## config.mk

```make
export PLATFORM = ihp-sg13g2
export DESIGN_NAME = clb_ecb_ctrl_flat
export DESIGN_NICKNAME = d
export VERILOG_FILES = /design/src/rtl/clb_pkg.sv /design/src/rtl/clb_ecb_ctrl_if.sv /design/src/rtl/clb_out_buf.sv /design/src/rtl/clb_ecb_ctrl.sv /design/src/flat_wrapper.sv
export SDC_FILE = /design/constraint.sdc
export NUM_CORES = 1
export LEC_CHECK = 0
export CELL_PAD_IN_SITES_DETAIL_PLACEMENT = 0
export CELL_PAD_IN_SITES_GLOBAL_PLACEMENT = 1
export CORE_AREA = 20 20 337 340
export DETAILED_ROUTE_END_ITERATION = 6
export DIE_AREA = 0 0 357 360
export DONT_BUFFER_PORTS = 1
export PLACE_DENSITY_LB_ADDON = 0.1
export SYNTH_ARGS = -nofsm -noshare
export SYNTH_HDL_FRONTEND = slang
export SYNTH_SLANG_ARGS = --single-unit
```

## constraint.sdc

```tcl
create_clock -name clk -period 20 [get_ports clk]
set_input_delay 4 -clock clk [delete_from_list [all_inputs] [get_ports clk]]
set_output_delay 4 -clock clk [all_outputs]
set_load 0.005 [all_outputs]
```

## src/rtl/clb_pkg.sv

```systemverilog
`default_nettype none
// ============================================================================
// Module : clb_pkg
// Brief  : Shared constants, types and FSM encoding for the clb_ecb controller.
// Rev    : 1.0
// ============================================================================
package clb_pkg;

    localparam int CLB_ROUNDS = 30;
    localparam int CLB_LAT    = 32;
    localparam int TEXT_W     = 128;
    localparam int KEY_W      = 256;

    typedef logic [TEXT_W-1:0] text_t;
    typedef logic [KEY_W-1:0]  key_t;

    localparam logic [1:0] ST_IDLE = 2'd0;
    localparam logic [1:0] ST_LOAD = 2'd1;
    localparam logic [1:0] ST_RUN  = 2'd2;
    localparam logic [1:0] ST_ERR  = 2'd3;

endpackage
`default_nettype wire

```

## src/rtl/clb_ecb_ctrl_if.sv

```systemverilog
`default_nettype none
// ============================================================================
// Module : clb_ecb_ctrl_if
// Brief  : Input and output valid/ready streams of the clb_ecb controller.
// Rev    : 1.0
// ============================================================================
interface clb_ecb_ctrl_if
    import clb_pkg::*;
();
    logic  in_valid;
    logic  in_ready;
    text_t in_text;
    key_t  in_key;
    logic  out_valid;
    logic  out_ready;
    text_t out_text;

    modport slave (
        input  in_valid, in_text, in_key, out_ready,
        output in_ready, out_valid, out_text
    );

    modport master (
        output in_valid, in_text, in_key, out_ready,
        input  in_ready, out_valid, out_text
    );
endinterface
`default_nettype wire

```

## src/rtl/clb_out_buf.sv

```systemverilog
`default_nettype none
// ============================================================================
// Module : clb_out_buf
// Brief  : One-entry valid/ready output register; capture wins over drain.
// Rev    : 1.0
// ============================================================================
module clb_out_buf
    import clb_pkg::*;
(
    input  wire logic  clk,
    input  wire logic  rst,
    input  wire logic  capture,
    input  wire text_t cap_text,
    input  wire logic  out_ready,
    output logic       out_valid,
    output text_t      out_text,
    output logic       buf_free
);

    assign buf_free = !out_valid || out_ready;

    always_ff @(posedge clk or posedge rst) begin
        if (rst) begin
            out_valid <= 1'b0;
            out_text  <= '0;
        end else if (capture) begin
            out_valid <= 1'b1;
            out_text  <= cap_text;
        end else if (out_valid && out_ready) begin
            out_valid <= 1'b0;
        end
    end

endmodule
`default_nettype wire

```

## src/rtl/clb_ecb_ctrl.sv

```systemverilog
`default_nettype none
// ============================================================================
// Module : clb_ecb_ctrl
// Brief  : Load/run/capture sequencer wrapping the clb_ecb core as a stream stage.
// Rev    : 1.0
// ============================================================================
module clb_ecb_ctrl
    import clb_pkg::*;
#(
    parameter int ROUNDS  = CLB_ROUNDS,
    parameter int TIMEOUT = 40
) (
    input  wire logic      clk,
    input  wire logic      rst,
    clb_ecb_ctrl_if.slave  bus,
    output logic           core_rst_n,
    output text_t          core_textin,
    output key_t           core_key,
    input  wire text_t     core_textout,
    input  wire logic      core_enable,
    output logic           err,
    output logic [15:0]    blk_cnt
);

    localparam int WAIT_MAX = (TIMEOUT > ROUNDS) ? TIMEOUT : ROUNDS;
    localparam int CNT_W    = $clog2(WAIT_MAX + 1);

    logic [1:0]       r_state;
    logic [CNT_W-1:0] r_wait;
    logic             w_buf_free;
    logic             w_accept;
    logic             w_capture;

    assign bus.in_ready = (r_state == ST_IDLE);
    assign w_accept     = bus.in_valid && bus.in_ready;
    assign w_capture    = (r_state == ST_RUN) && core_enable && w_buf_free;

    always_ff @(posedge clk or posedge rst) begin
        if (rst) begin
            r_state     <= ST_IDLE;
            r_wait      <= '0;
            core_rst_n  <= 1'b0;
            core_textin <= '0;
            core_key    <= '0;
            err         <= 1'b0;
            blk_cnt     <= 16'd0;
        end else begin
            case (r_state)
                ST_IDLE: begin
                    if (w_accept) begin
                        core_textin <= bus.in_text;
                        core_key    <= bus.in_key;
                        core_rst_n  <= 1'b0;
                        r_state     <= ST_LOAD;
                    end
                end
                ST_LOAD: begin
                    core_rst_n <= 1'b1;
                    r_wait     <= '0;
                    r_state    <= ST_RUN;
                end
                ST_RUN: begin
                    // A finished core waiting on a full buffer is not a hang.
                    if (core_enable) begin
                        if (w_buf_free) begin
                            blk_cnt    <= blk_cnt + 16'd1;
                            core_rst_n <= 1'b0;
                            r_state    <= ST_IDLE;
                        end
                    end else if (r_wait == CNT_W'(TIMEOUT - 1)) begin
                        err     <= 1'b1;
                        r_state <= ST_ERR;
                    end else begin
                        r_wait <= r_wait + CNT_W'(1);
                    end
                end
                ST_ERR: begin
                    r_state <= ST_ERR;
                end
                default: begin
                    r_state <= ST_IDLE;
                end
            endcase
        end
    end

    clb_out_buf u_out_buf (
        .clk       (clk),
        .rst       (rst),
        .capture   (w_capture),
        .cap_text  (core_textout),
        .out_ready (bus.out_ready),
        .out_valid (bus.out_valid),
        .out_text  (bus.out_text),
        .buf_free  (w_buf_free)
    );

endmodule
`default_nettype wire

```

## src/flat_wrapper.sv

```systemverilog
// flat-port wrapper written by rule: the top's interface ports become plain ports
module clb_ecb_ctrl_flat import clb_pkg::*;
#(
    parameter int ROUNDS  = CLB_ROUNDS,
    parameter int TIMEOUT = 40
)
  (clk, rst, core_rst_n, core_textin, core_key, core_textout, core_enable, err, blk_cnt, bus_in_valid, bus_in_text, bus_in_key, bus_out_ready, bus_in_ready, bus_out_valid, bus_out_text);
  clb_ecb_ctrl_if bus_i ();
  input  wire logic clk;
  input  wire logic rst;
  output logic core_rst_n;
  output text_t core_textin;
  output key_t core_key;
  input  wire text_t core_textout;
  input  wire logic core_enable;
  output logic err;
  output logic [15:0] blk_cnt;
  input wire logic [$bits(bus_i.in_valid)-1:0] bus_in_valid;
  input wire logic [$bits(bus_i.in_text)-1:0] bus_in_text;
  input wire logic [$bits(bus_i.in_key)-1:0] bus_in_key;
  input wire logic [$bits(bus_i.out_ready)-1:0] bus_out_ready;
  output wire logic [$bits(bus_i.in_ready)-1:0] bus_in_ready;
  output wire logic [$bits(bus_i.out_valid)-1:0] bus_out_valid;
  output wire logic [$bits(bus_i.out_text)-1:0] bus_out_text;
  assign bus_i.in_valid = bus_in_valid;
  assign bus_i.in_text = bus_in_text;
  assign bus_i.in_key = bus_in_key;
  assign bus_i.out_ready = bus_out_ready;
  assign bus_in_ready = bus_i.in_ready;
  assign bus_out_valid = bus_i.out_valid;
  assign bus_out_text = bus_i.out_text;
  clb_ecb_ctrl #(.ROUNDS(ROUNDS), .TIMEOUT(TIMEOUT)) u_core (.clk(clk), .rst(rst), .bus(bus_i), .core_rst_n(core_rst_n), .core_textin(core_textin), .core_key(core_key), .core_textout(core_textout), .core_enable(core_enable), .err(err), .blk_cnt(blk_cnt));
endmodule
```

# After elaboration in Yosys (flattened, before gate mapping)
# Cells that the tools add are included.
# word_totals
ff_bits	539
input_bits	517
out_inout_bits	532
# op_classes
n_addsub	2
eq_ne	11
muxes	14
bitwise	1
reduce_logical	16
# op_table
op	count
adder 16 x 1 -> 16 bit, second input constant	1
2-to-1 mux 6 bit	2
case mux 6 bit (2 select lines)	1
AND reduction 3 bit	4
2-to-1 mux 2 bit	4
!= test 2 bit, second input constant	4
case mux 2 bit (4 select lines)	1
adder 6 x 1 -> 6 bit, second input constant	1
equality test 6 bit, second input constant	1
2-to-1 mux 1 bit	5
equality test 2 bit, second input constant	2
logical AND 1 bit	4
AND reduction 4 bit	1
nonzero test 2 bit	2
!= test 3 x 2 -> 1 bit, second input constant	1
!= test 3 bit, second input constant	1
case mux 1 bit (3 select lines)	1
nonzero test 3 bit	1
equality test 2 x 1 -> 1 bit, second input constant	1
logical NOT 2 bit	1
!= test 2 x 1 -> 1 bit, second input constant	1
AND reduction 2 bit	1
logical NOT 1 bit	1
logical OR 1 bit	1
inverter 1 bit	1

# Logic depth before layout (Yosys ltp)
# Gate-level depths: netlist of run 1.
# depth
word_depth	5
mapped_depth	8

# Cells and area by module
# From an unflattened synthesis of run 1, not the netlist that was laid out.
# hier_totals
cells_unflattened	1210
hier_area_um2	37902.8
# by_module_without_submodules
module	instances	cells_each	area_per_inst_um2
clb_ecb_ctrl	1	935	28609.5
clb_out_buf	1	275	9293.4

# Worst setup path before layout of run 1
# OpenSTA, ideal clock, no wires.
# synth_timing
path_type	in2reg
startpoint	input core_enable
endpoint	register u_core.blk_cnt[15]
setup_ns	0.123
t_arrival_ns	4.768
slack_ns	15.109
path_stages	7
path_buffers	3
path_cell_list	buf_8 > nand3b_1 > buf_4 > or4_1 > buf_4 > nor4_2 > xor2_1
# synth_via
elab_chain_cells	1
# synth_rtl
element	line_no	text
start: declaration	flat_wrapper.sv:15	input wire logic core_enable;
AND reduction 3 bit (no source line)	-	
end signal: assignment	clb_ecb_ctrl.sv:66	blk_cnt <= blk_cnt + 16'd1;
end: declaration	clb_ecb_ctrl.sv:22	output logic [15:0] blk_cnt
# Every way passes these cells.
# A chain may end at the register's enable or synchronous reset.

==> summary.txt, run 1 <==
outcome: finished, violations left
violated checks: max-fanout violations
GRT overflow: 0
Tmin final: 6.01 ns
GRT Metal2 Usage: 18.7%
Worst Setup Start Kind: primary input
Core ar.: 99400 µm²
max cap viols: 0
Final Hold Violating Endpoints: 0
Clock Latency Late Sink: 0.34 ns
root buffer cell: buf_16
placed cell count: 1316
most common flop cell mapped by yosys: dfrbpq_1
fmax: 166 MHz
worst vdd ir: 0.664 mV
Worst Max-Slew Pin Slew: 0.483 ns
Vias: 10500
final instance area: 42400 µm²
Setup Buffers After CTS: 0
WL per Instance: 75.5 µm
# DRC: 0
routed vias/inst: 7.40
Core Util, Final: 42.6%
Distinct cells, synth: 30
Net Count, Synth: 1732
Clock Skew: 0.00942 ns
dpl hpwl: 91700 µm
number of global-route vias before repair: 12000
GR Metal3 Demand/Resource: 22.4%
leak pwr: 3920 nW
Rel. slew slack: 80.7%
cells after synthesis: 1215
share of cells above drive strength 1: 7.28%
Post-Route Setup TNS: 0 ns
# nets final: 1920
remaining antenna violation count: 0
HP Start: u_core.r_wait[2]
Area Overhead vs Synth: 12.9%
number of port buffers: 0
Worst Hold Class: flop to flop
row count: 83
RSZ-0062 raised after global routing: false
first-pass GRT wire length: 137000 µm
IO Count: 1049
synthesized area per cell: 30.9 µm²
tap cells: 0
Worst-path clk slew: 0.02 ns
Filler Cell Count: 5481
Cell Area, Synth: 37500 µm²
die footprint: 129000 µm²
final setup vio count: 0
max-fanout violation count: 1
CP Capture Type: async pin
Clock Sinks: 539
commonest non-fill, non-tap cell in the layout: dfrbpq_1
Final Non-Filler Cells: 1414
Critical path origin: rst
Initial Utilization: 37.8%
violation count after the first detailed-route iteration: 304
Critical Path AT: 6.17 ns
Pre-antenna DRT Iters: 4
CP Data Required Time: 20.16 ns
Yosys reg bits: 539
die height: 360 µm
worst reg-to-reg setup slack: 17.46 ns
CTS tree: done
Worst R2R Start: u_core.r_state[1]
CP max FO: 8
Inserted Diodes: 0
Metal4 Use GR: 0.0846%
GP Congestion: 0.715
power per standard cell area: 98.3 nW/µm²
die span in x: 357 µm
Most Crowded Layer GR: Metal3
CTS Buf Count: 85
post-cts sizing count: 0
largest net degree at the start of global routing: 17
Final Power: 0.00416 W
gr usage total: 10.4%
Placed Area: 37900 µm²
hold_buf cts: 0
most frequent cells in the layout: dfrbpq_1 (539), mux2_1 (512), buf_1 (170), buf_16 (98), xnor2_1 (11)
initial antenna violation count: 1
Ys Warns: 1
max-slew violation count: 0
clock buffer depth: 3
Post-Route WL: 107000 µm
register area share after synthesis: 70.3%
critical path class: primary input to async pin
H-Tree Depth: 4
part of the cycle the worst path needs: 30.1%
==> report_power, final <==
group | total [W] | switching (W) | internal (W)
Combinational | 0.000546 | 0.000175 | 0.000372
Clock | 0.00105 | 0.000335 | 0.000710
Sequential | 0.00257 | 0.000379 | 0.00219
Total | 0.00416 | 0.000889 | 0.00327
==> stage by stage <==
step           hold slack (ns)  setup slack, ns
2_1_floorplan            0.263             6.74
3_5_place_dp             0.293            13.59
5_1_grt                  0.326            13.80
3_3_place_gp             0.295            13.68
6_report                 0.310            13.99
4_1_cts                  0.304            13.98
==> cell type report <==
type                       count  area, µm²  area share, %
inverter                       7       38.1         0.0899
multi-input combinational    600      10300           24.2
timing repair buffer         170       1230           2.91
clock buffer                  98       4450           10.5
sequential                   539      26400           62.3
==> cell families after synthesis <==
group                  Yosys count  synth area share, %
AO/OA/AOI/OAI                   17                0.488
flip-flops                     539                 70.3
buffers and inverters           76                 2.36
AND/OR/NAND/NOR                 55                 1.47
multiplexers                   512                 24.7
XOR/XNOR                        16                0.619
==> state kept, by name, summed over array words and instances (netlist names) <==
| name | count |
|---|---|
| u_core.err | 1 |
| u_core.r_state | 2 |
| u_core.blk_cnt | 16 |
| u_core.core_textin | 128 |
| u_core.core_rst_n | 1 |
| u_core.u_out_buf.out_text | 128 |
| u_core.u_out_buf.out_valid | 1 |
| u_core.core_key | 256 |
| u_core.r_wait | 6 |
==> final timing paths <==
path	cells after the start	endpoint
setup / recovery	9	u_core.u_out_buf.out_text[56]
hold / removal	2	u_core.r_wait[2]
setup reg to reg	8	u_core.u_out_buf.out_text[63]
hold reg to reg	2	u_core.r_wait[2]
max in group clk	7	u_core.u_out_buf.out_text[63]
min in group asynchronous	1	u_core.core_key[153]
==> Yosys cell counts, drive strengths merged (2+ instances only) <==
library cell,number,area [µm²]
inv,7,38.1
xnor2,11,160
nand2b,8,72.6
a221oi,3,43.5
and2,4,36.3
dfrbpq,539,26400
buf,69,847
a21oi,2,18.1
nor3,6,61.7
nor2,6,43.5
nand4,5,54.4
mux2,512,9290
nor4,6,98.0
xor2,5,72.6
a21o,3,38.1
nand2,9,65.3
nor2b,4,39.9
nand3,3,27.2
o21ai,8,72.6
==> metal layers <==
metal / part of all wire (%) / wire length (µm)
Metal5: 0.020 / 21
Metal4: 0.47 / 498
Metal3: 61 / 64600
Metal2: 39 / 41600
==> critical path: stages <==
cell and delay [ns]:
inv_1 0.19, buf_1 0.27, buf_1 0.25, buf_1 0.25
buf_1 0.24, buf_1 0.26, buf_1 0.26, buf_1 0.22
buf_1 0.24
Note: power is estimated with default switching activity, not from simulation.
==> run 2: changes to the inputs <==
Clock period 20 ns to 5.55 ns, I/O delays scaled along.
==> run 2 against run 1 <==
The flow still finishes with violations (max-fanout violations). Clock power grew to 3.6 times the previous value. Hold slack got worse by 0.0060 ns. First-iteration DRC count increased by 7.6%. Largest cell class unchanged. Highest routed layer is now Metal4.
==> summary.txt, run 2 (synthesized netlist as in run 1, its figures left out) <==
Initial Utilization: 37.8% (unchanged)
clock buffer depth: 3 (unchanged)
Seq pwr share: 61.7% (about the same)
Largest Register: u_core.core_key (unchanged)
Core ar.: 99400 µm² (unchanged)
Clock Latency Late Sink: 0.38 ns (was 0.34 ns)
WL per Instance: 73.2 µm (was 75.5 µm)
Slowest-stage cell, CP: nor2_1 (was buf_1)
max cap viols: 0 (unchanged)
post-cts sizing count: 0 (unchanged)
Metal4 Use GR: 0.143% (was 0.0846%)
Final Hold Violating Endpoints: 0 (unchanged)
outcome: finished, violations left (unchanged)
switching part of the total: 21.2% (was 21.3%)
clock group share of total power: 25.1% (was 25.2%)
final setup vio count: 0 (unchanged)
share of cells above drive strength 1: 7.48% (was 7.28%)
number of global-route vias before repair: 12100 (was 12000)
gr usage total: 10.1% (was 10.4%)
Worst Setup Start Kind: primary input (unchanged)
cell repeated most along the worst path: buf_1 (unchanged)
Pre-antenna DRT Iters: 4 (unchanged)
largest net degree at the start of global routing: 17 (unchanged)
Top Registers: u_core.core_key: 256 flops, u_core.core_textin: 128 flops, u_core.u_out_buf.out_text: 128 flops (unchanged)
critical path class: primary input to flop (was primary input to async pin)
Post-Route Setup TNS: 0 ns (unchanged)
power per standard cell area: 353 nW/µm² (was 98.3 nW/µm²)
CP Capture Type: flop (was async pin)
CTS tree: done (unchanged)
part of the cycle the worst path needs: 48.9%
CP Data Required Time: 5.75 ns (was 20.16 ns)
Tmin final: 2.72 ns
GP Congestion: 0.735 (was 0.715)
hold_buf cts: 0 (unchanged)
GRT overflow: 0 (unchanged)
max-slew violation count: 0 (unchanged)
leak pwr: 3920 nW (about the same)
number of port buffers: 0 (unchanged)
row count: 83 (unchanged)
routed vias/inst: 7.38 (was 7.40)
initial antenna violation count: 0 (was 1)
Critical Path AT: 2.92 ns (was 6.17 ns)
commonest non-fill, non-tap cell in the layout: dfrbpq_1 (unchanged)
family with the most delay on the worst path: buffers and inverters (unchanged)
die span in x: 357 µm (unchanged)
violated checks: max-fanout violations (unchanged)
Most Crowded Layer GR: Metal3 (unchanged)
switching pwr: 0.00317 W (was 0.000889 W)
dpl hpwl: 88900 µm (was 91700 µm)
die footprint: 129000 µm² (unchanged)
Largest register FFs: 256 (unchanged)
P_int: 0.0118 W (was 0.00327 W)
IO Count: 1049 (unchanged)
Worst Path Buf+Inv: 4 (was 9)
Worst Hold Class: flop to flop (unchanged)
Inserted Diodes: 0 (unchanged)
Rel. slew slack: 74.7% (was 80.7%)
Clock Sinks: 539 (unchanged)
first-pass GRT wire length: 134000 µm (was 137000 µm)
Worst Max-Slew Pin Slew: 0.635 ns (was 0.483 ns)
fmax: 368 MHz
Clock Skew: 0.0648 ns (was 0.00942 ns)
violation count after the first detailed-route iteration: 327 (was 304)
GR Metal3 Demand/Resource: 21.1% (was 22.4%)
Metal3 WL: 60400 µm (was 64600 µm)
Worst-path clk slew: 0.03 ns (was 0.02 ns)
remaining antenna violation count: 0 (unchanged)
Vias: 10500 (about the same)
Setup Buffers After CTS: 0 (unchanged)
tap cells: 0 (unchanged)
max-fanout violation count: 1 (unchanged)
Final Power: 0.0150 W (was 0.00416 W)
# DRC: 0 (unchanged)
RSZ-0062 raised after global routing: false (unchanged)
Comb power frac: 13.1% (about the same)
H-Tree Depth: 4 (unchanged)
most frequent cells in the layout: dfrbpq_1 (539), mux2_1 (512), buf_1 (171), buf_16 (98), xnor2_1 (11) (was dfrbpq_1 (539), mux2_1 (512), buf_1 (170), buf_16 (98), xnor2_1 (11))
crit-path cells: nand3b_1 -> nor2_1 -> buf_1 -> buf_1 -> buf_1 -> buf_1 -> mux2_1 (was inv_1 -> buf_1 -> buf_1 -> buf_1 -> buf_1 -> buf_1 -> buf_1 -> buf_1 -> buf_1)
Post-Route WL: 104000 µm (was 107000 µm)
worst vdd ir: 2.88 mV (was 0.664 mV)
root buffer cell: buf_16 (unchanged)
DRT Metal2 WL: 42700 µm (was 41600 µm)
Worst path max stage delay: 0.37 ns (was 0.27 ns)
DR WL Metal4: 577 µm (was 498 µm)
Area Overhead vs Synth: 13.0% (was 12.9%)
GRT Metal2 Usage: 19.0% (was 18.7%)
CTS Buf Count: 85 (unchanged)
die height: 360 µm (unchanged)
# nets final: 1923 (was 1920)
CP max FO: 8 (unchanged)
## run 2: changes by cell type in the layout (fill, tap and decap cells not counted)
cell   delta
buf_1     +1
buf_2     +1
buf_8     +1
inv_1     -1
inv_4     +1
## run 2: power by group through the flow
stage,Clock [W],Combinational (W),Sequential (W)
after global placement,0,0.00192,0.00940
after detailed placement,0,0.00198,0.00930
after floorplan,0,0.00179,0.00850
after CTS,0.00380,0.00196,0.00930
final,0.00377,0.00197,0.00924
after global routing,0.00395,0.00213,0.00943
## run 2: worst reg2reg max path, stage delays in order, from the launching register on
cell	delay [ns]
dfrbpq_1	0.22
nand3b_1	0.23
nor2_1	0.37
buf_1	0.26
buf_1	0.25
buf_1	0.25
buf_1	0.26
mux2_1	0.21
## run 2: layer usage
| metal | share of wire [%] | up-vias |
|---|---|---|
| Metal1 | - | 5170 |
| Metal2 | 41 | 5252 |
| Metal3 | 58 | 40 |
| Metal4 | 0.56 | 0 |
| Metal5 | 0 | - |
## run 2: worst paths after layout
kind,to,from,depth (start not counted),slack [ns]
worst max-delay path,u_core.u_out_buf.out_text[66],core_enable,7,2.83
worst min-delay path,u_core.r_wait[2],u_core.r_wait[2],2,0.30
worst max register to register,u_core.u_out_buf.out_text[66],u_core.r_state[1],7,3.38
worst min register to register,u_core.r_wait[2],u_core.r_wait[2],2,0.30
max in group asynchronous,u_core.core_key[202],rst,7,3.21
min in group asynchronous,u_core.core_key[50],rst,1,0.95
## run 2: area by class of cell
type                            count  area, µm²
Clock buffer                       98       4450
Fill cell                        5450      57000
Inverter                            7       43.5
Multi-Input combinational cell    600      10300
Sequential cell                   539      26400
Timing Repair Buffer              173       1270
## run 2: metrics by stage
step | utilization, % | worst slack (ns) | hold WS, ns | cells | area (µm²)
floorplan | - | 1.92 | 0.263 | 1215 | 37600
global placement | 38.2 | 2.55 | 0.295 | 1319 | 38000
detailed placement | 38.2 | 2.41 | 0.298 | 1319 | 38000
CTS | 42.7 | 2.83 | 0.309 | 1417 | 42400
global route | 42.7 | 2.73 | 0.239 | 1417 | 42400
finish | 42.7 | 2.83 | 0.304 | 1417 | 42400
==> run 3: changes to the inputs <==
Settings changed: ABC_AREA set to 1, CORE_AREA 20 20 337 340 to 20 20 335 338, DIE_AREA 0 0 357 360 to 0 0 355 358.
Clock period 5.55 ns to 2.6 ns, I/O delays scaled along.
==> run 3 against run 2 <==
Global-route usage about the same. Setup slack worse by 1.9 ns. Register-to-register slack worse by 2.4 ns. The run still ends with max-fanout violations unresolved. Via count up 0.78%. Total power up 110%. Clock skew down 0.054 ns. Synthesized cell count down 0.25%. Critical endpoint is now u_core.u_out_buf.out_text[47]. Sequential cell count unchanged. Die area down 1.1%. Clock power up 110%.
==> summary.txt, run 3 <==
cell repeated most along the worst path: buf_1 (unchanged)
DRT Metal2 WL: 45000 µm (was 42700 µm)
Cell Area, Synth: 37000 µm² (was 37500 µm²)
DR WL Metal4: 335 µm (was 577 µm)
IO Count: 1049 (unchanged)
GP Congestion: 0.726 (was 0.735)
Final Hold Violating Endpoints: 0 (unchanged)
register area: 26400 µm² (unchanged)
outcome: finished, violations left (unchanged)
Slowest-stage cell, CP: nand3_1 (was nor2_1)
remaining antenna violation count: 0 (unchanged)
Clock Skew: 0.0109 ns (was 0.0648 ns)
Core ar.: 98600 µm² (was 99400 µm²)
WL per Instance: 71.7 µm (was 73.2 µm)
first-pass GRT wire length: 134000 µm (about the same)
Largest register FFs: 256 (unchanged)
post-cts sizing count: 0 (unchanged)
number of global-route vias before repair: 12000 (was 12100)
critical path class: flop to flop (was primary input to flop)
Tmin final: 1.64 ns
RSZ-0062 raised after global routing: false (unchanged)
placed cell count: 1340 (was 1319)
crit-path cells: inv_1 -> nor2_2 -> nand3_1 -> buf_8 -> buf_1 -> buf_1 -> mux2_1 (was nand3b_1 -> nor2_1 -> buf_1 -> buf_1 -> buf_1 -> buf_1 -> mux2_1)
clock buffer depth: 3 (unchanged)
Clock Sinks: 539 (unchanged)
Ys Warns: 1 (unchanged)
worst reg-to-reg setup slack: 0.96 ns (was 3.38 ns)
max cap viols: 0 (unchanged)
hold_buf cts: 0 (unchanged)
die footprint: 127000 µm² (was 129000 µm²)
leak pwr: 3880 nW (was 3920 nW)
Final Non-Filler Cells: 1438 (was 1417)
violation count after the first detailed-route iteration: 327 (unchanged)
Setup Buffers After CTS: 0 (unchanged)
initial antenna violation count: 4 (was 0)
Critical Path AT: 1.86 ns (was 2.92 ns)
most frequent cells after synthesis: dfrbpq_1 (539), mux2_1 (512), buf_1 (56) (was dfrbpq_1 (539), mux2_1 (512), buf_2 (45))
Vias: 10500 (about the same)
worst vdd ir: 7.57 mV (was 2.88 mV)
CTS Buf Count: 85 (unchanged)
Area Overhead vs Synth: 14.7% (was 13.0%)
# nets final: 1944 (was 1923)
gr usage total: 10.2% (was 10.1%)
die span in x: 355 µm (was 357 µm)
root buffer cell: buf_16 (unchanged)
synthesized area per cell: 30.6 µm² (was 30.9 µm²)
critical path endpoint: u_core.u_out_buf.out_text[47] (was u_core.u_out_buf.out_text[66])
GRT overflow: 0 (unchanged)
final setup vio count: 0 (unchanged)
row count: 83 (unchanged)
Worst R2R Start: u_core.r_state[1] (unchanged)
CP Data Required Time: 2.82 ns (was 5.75 ns)
H-Tree Depth: 4 (unchanged)
Yosys reg bits: 539 (unchanged)
Crit Reg-Reg Endpoint: u_core.u_out_buf.out_text[47] (was u_core.u_out_buf.out_text[66])
CTS tree: done (unchanged)
tap cells: 0 (unchanged)
most frequent cells in the layout: dfrbpq_1 (539), mux2_1 (512), buf_1 (167), buf_16 (98), inv_1 (18) (was dfrbpq_1 (539), mux2_1 (512), buf_1 (171), buf_16 (98), xnor2_1 (11))
CP Capture Type: flop (unchanged)
Critical path origin: u_core.r_state[1] (was core_enable)
Synth area leader: dfrbpq_1 (unchanged)
max-fanout violation count: 1 (unchanged)
most common flop cell mapped by yosys: dfrbpq_1 (unchanged)
Largest Register: u_core.core_key (unchanged)
Worst-path clk slew: 0.03 ns (about the same)
Worst Max-Slew Pin Slew: 0.416 ns (was 0.635 ns)
part of the cycle the worst path needs: 63.1%
Worst Setup Start Kind: flop (was primary input)
violated checks: max-fanout violations (unchanged)
routed vias/inst: 7.33 (was 7.38)
r2r worst-path depth: 7 (unchanged)
Rel. slew slack: 83.4% (was 74.7%)
Distinct cells, synth: 24 (was 30)
commonest non-fill, non-tap cell in the layout: dfrbpq_1 (unchanged)
top-count cell post-synth: dfrbpq_1 (unchanged)
Worst path max stage delay: 0.38 ns (was 0.37 ns)
Post-Route Setup TNS: 0 ns (unchanged)
max-slew violation count: 0 (unchanged)
die height: 358 µm (was 360 µm)
synth top area cells: dfrbpq_1 (71%), mux2_1 (25%), buf_1 (1.1%) (was dfrbpq_1 (70%), mux2_1 (25%), buf_2 (1.1%))
Post-Route WL: 103000 µm (was 104000 µm)
Metal3 WL: 57700 µm (was 60400 µm)
Initial Utilization: 37.6% (was 37.8%)
Final Power: 0.0318 W (was 0.0150 W)
share of cells above drive strength 1: 8.69% (was 7.48%)
footprint of the multi-input gates: 10100 µm² (was 10300 µm²)
Worst Hold Class: flop to flop (unchanged)
Top Registers: u_core.core_key: 256 flops, u_core.core_textin: 128 flops, u_core.u_out_buf.out_text: 128 flops (unchanged)
cells after synthesis: 1212 (was 1215)
Pre-antenna DRT Iters: 4 (unchanged)
fmax: 609 MHz
power per standard cell area: 749 nW/µm² (was 353 nW/µm²)
# DRC: 0 (unchanged)
register area share after synthesis: 71.3% (was 70.3%)
largest net degree at the start of global routing: 17 (unchanged)
Filler Cell Count: 5389 (was 5450)
CP max FO: 8 (unchanged)
dpl hpwl: 88300 µm (was 88900 µm)
share of the synthesized area in the top cell type: 71.3% (was 70.3%)
Inserted Diodes: 0 (unchanged)
final hold slack: 0.280 ns (was 0.304 ns)
Core Util, Final: 43.1% (was 42.7%)
number of port buffers: 0 (unchanged)
Clock Latency Late Sink: 0.34 ns (was 0.38 ns)
Net Count, Synth: 1729 (was 1732)
-- run 3: cell count changes after synthesis, sizes merged, moves of 4 or more --
cell    previous run  this run
nor4               6         1
nand2              9        17
nand3              3         7
inv                7        19
nand4              5         1
o21ai              8         2
and2               4         0
nor2               6        18
a21oi              2         9
nand2b             8         1
buf               69        58
-- run 3: worst min path at each step --
stage,start,endpoint,cells past startpoint
after floorplan,u_core.r_wait[2],u_core.r_wait[2],2
after global placement,u_core.r_wait[2],u_core.r_wait[2],2
after detailed placement,u_core.r_wait[2],u_core.r_wait[2],2
after CTS,bus_in_text[80],u_core.core_textin[80],1
after global routing,core_textout[60],u_core.u_out_buf.out_text[60],1
final,u_core.r_wait[2],u_core.r_wait[2],2
-- run 3: layer usage --
metal   GRT usage [%]  vias to the layer above  part of all wire, %
Metal2           20.2                     5333                   44
Metal1              -                     5159                    -
Metal3           20.3                       44                   56
Metal5              0                        -                0.055
Metal4              0                        8                 0.32
-- run 3: kinds of logic after synthesis --
| kind of cell | after synthesis | share of synthesized area, % |
|---|---|---|
| AOI/OAI and AO/OA | 15 | 0.406 |
| and+or+nand+nor | 56 | 1.31 |
| muxes | 512 | 25.1 |
| buffers and inverters | 77 | 1.43 |
| xor gates and xnor gates | 13 | 0.509 |
| DFF | 539 | 71.3 |
-- run 3: critical path, delay by kind of cell (launching register included) --
family,cells,cell delay [ns]
buffers and inverters,4,0.67
AND/OR/NAND/NOR,2,0.49
flip-flops,1,0.19
multiplexers,1,0.17
-- run 3: metrics by stage --
stage          cell area [µm²]  setup slack, ns
2_1_floorplan            37100            0.690
3_3_place_gp             38000            0.731
3_5_place_dp             38000            0.661
4_1_cts                  42500            0.887
5_1_grt                  42500            0.743
6_report                 42500            0.959
-- run 3: power by group --
group	total, W	internal [W]	switching (W)
logic	0.00409	0.00279	0.00130
registers	0.0197	0.0168	0.00283
clock network	0.00806	0.00547	0.00259
-- run 3: final cells by class --
class / count / area share, %
sequential: 539 / 62.1
timing repair buffer: 186 / 3.33
inverter: 19 / 0.273
multi-input combinational: 596 / 23.8
clock buffer: 98 / 10.5
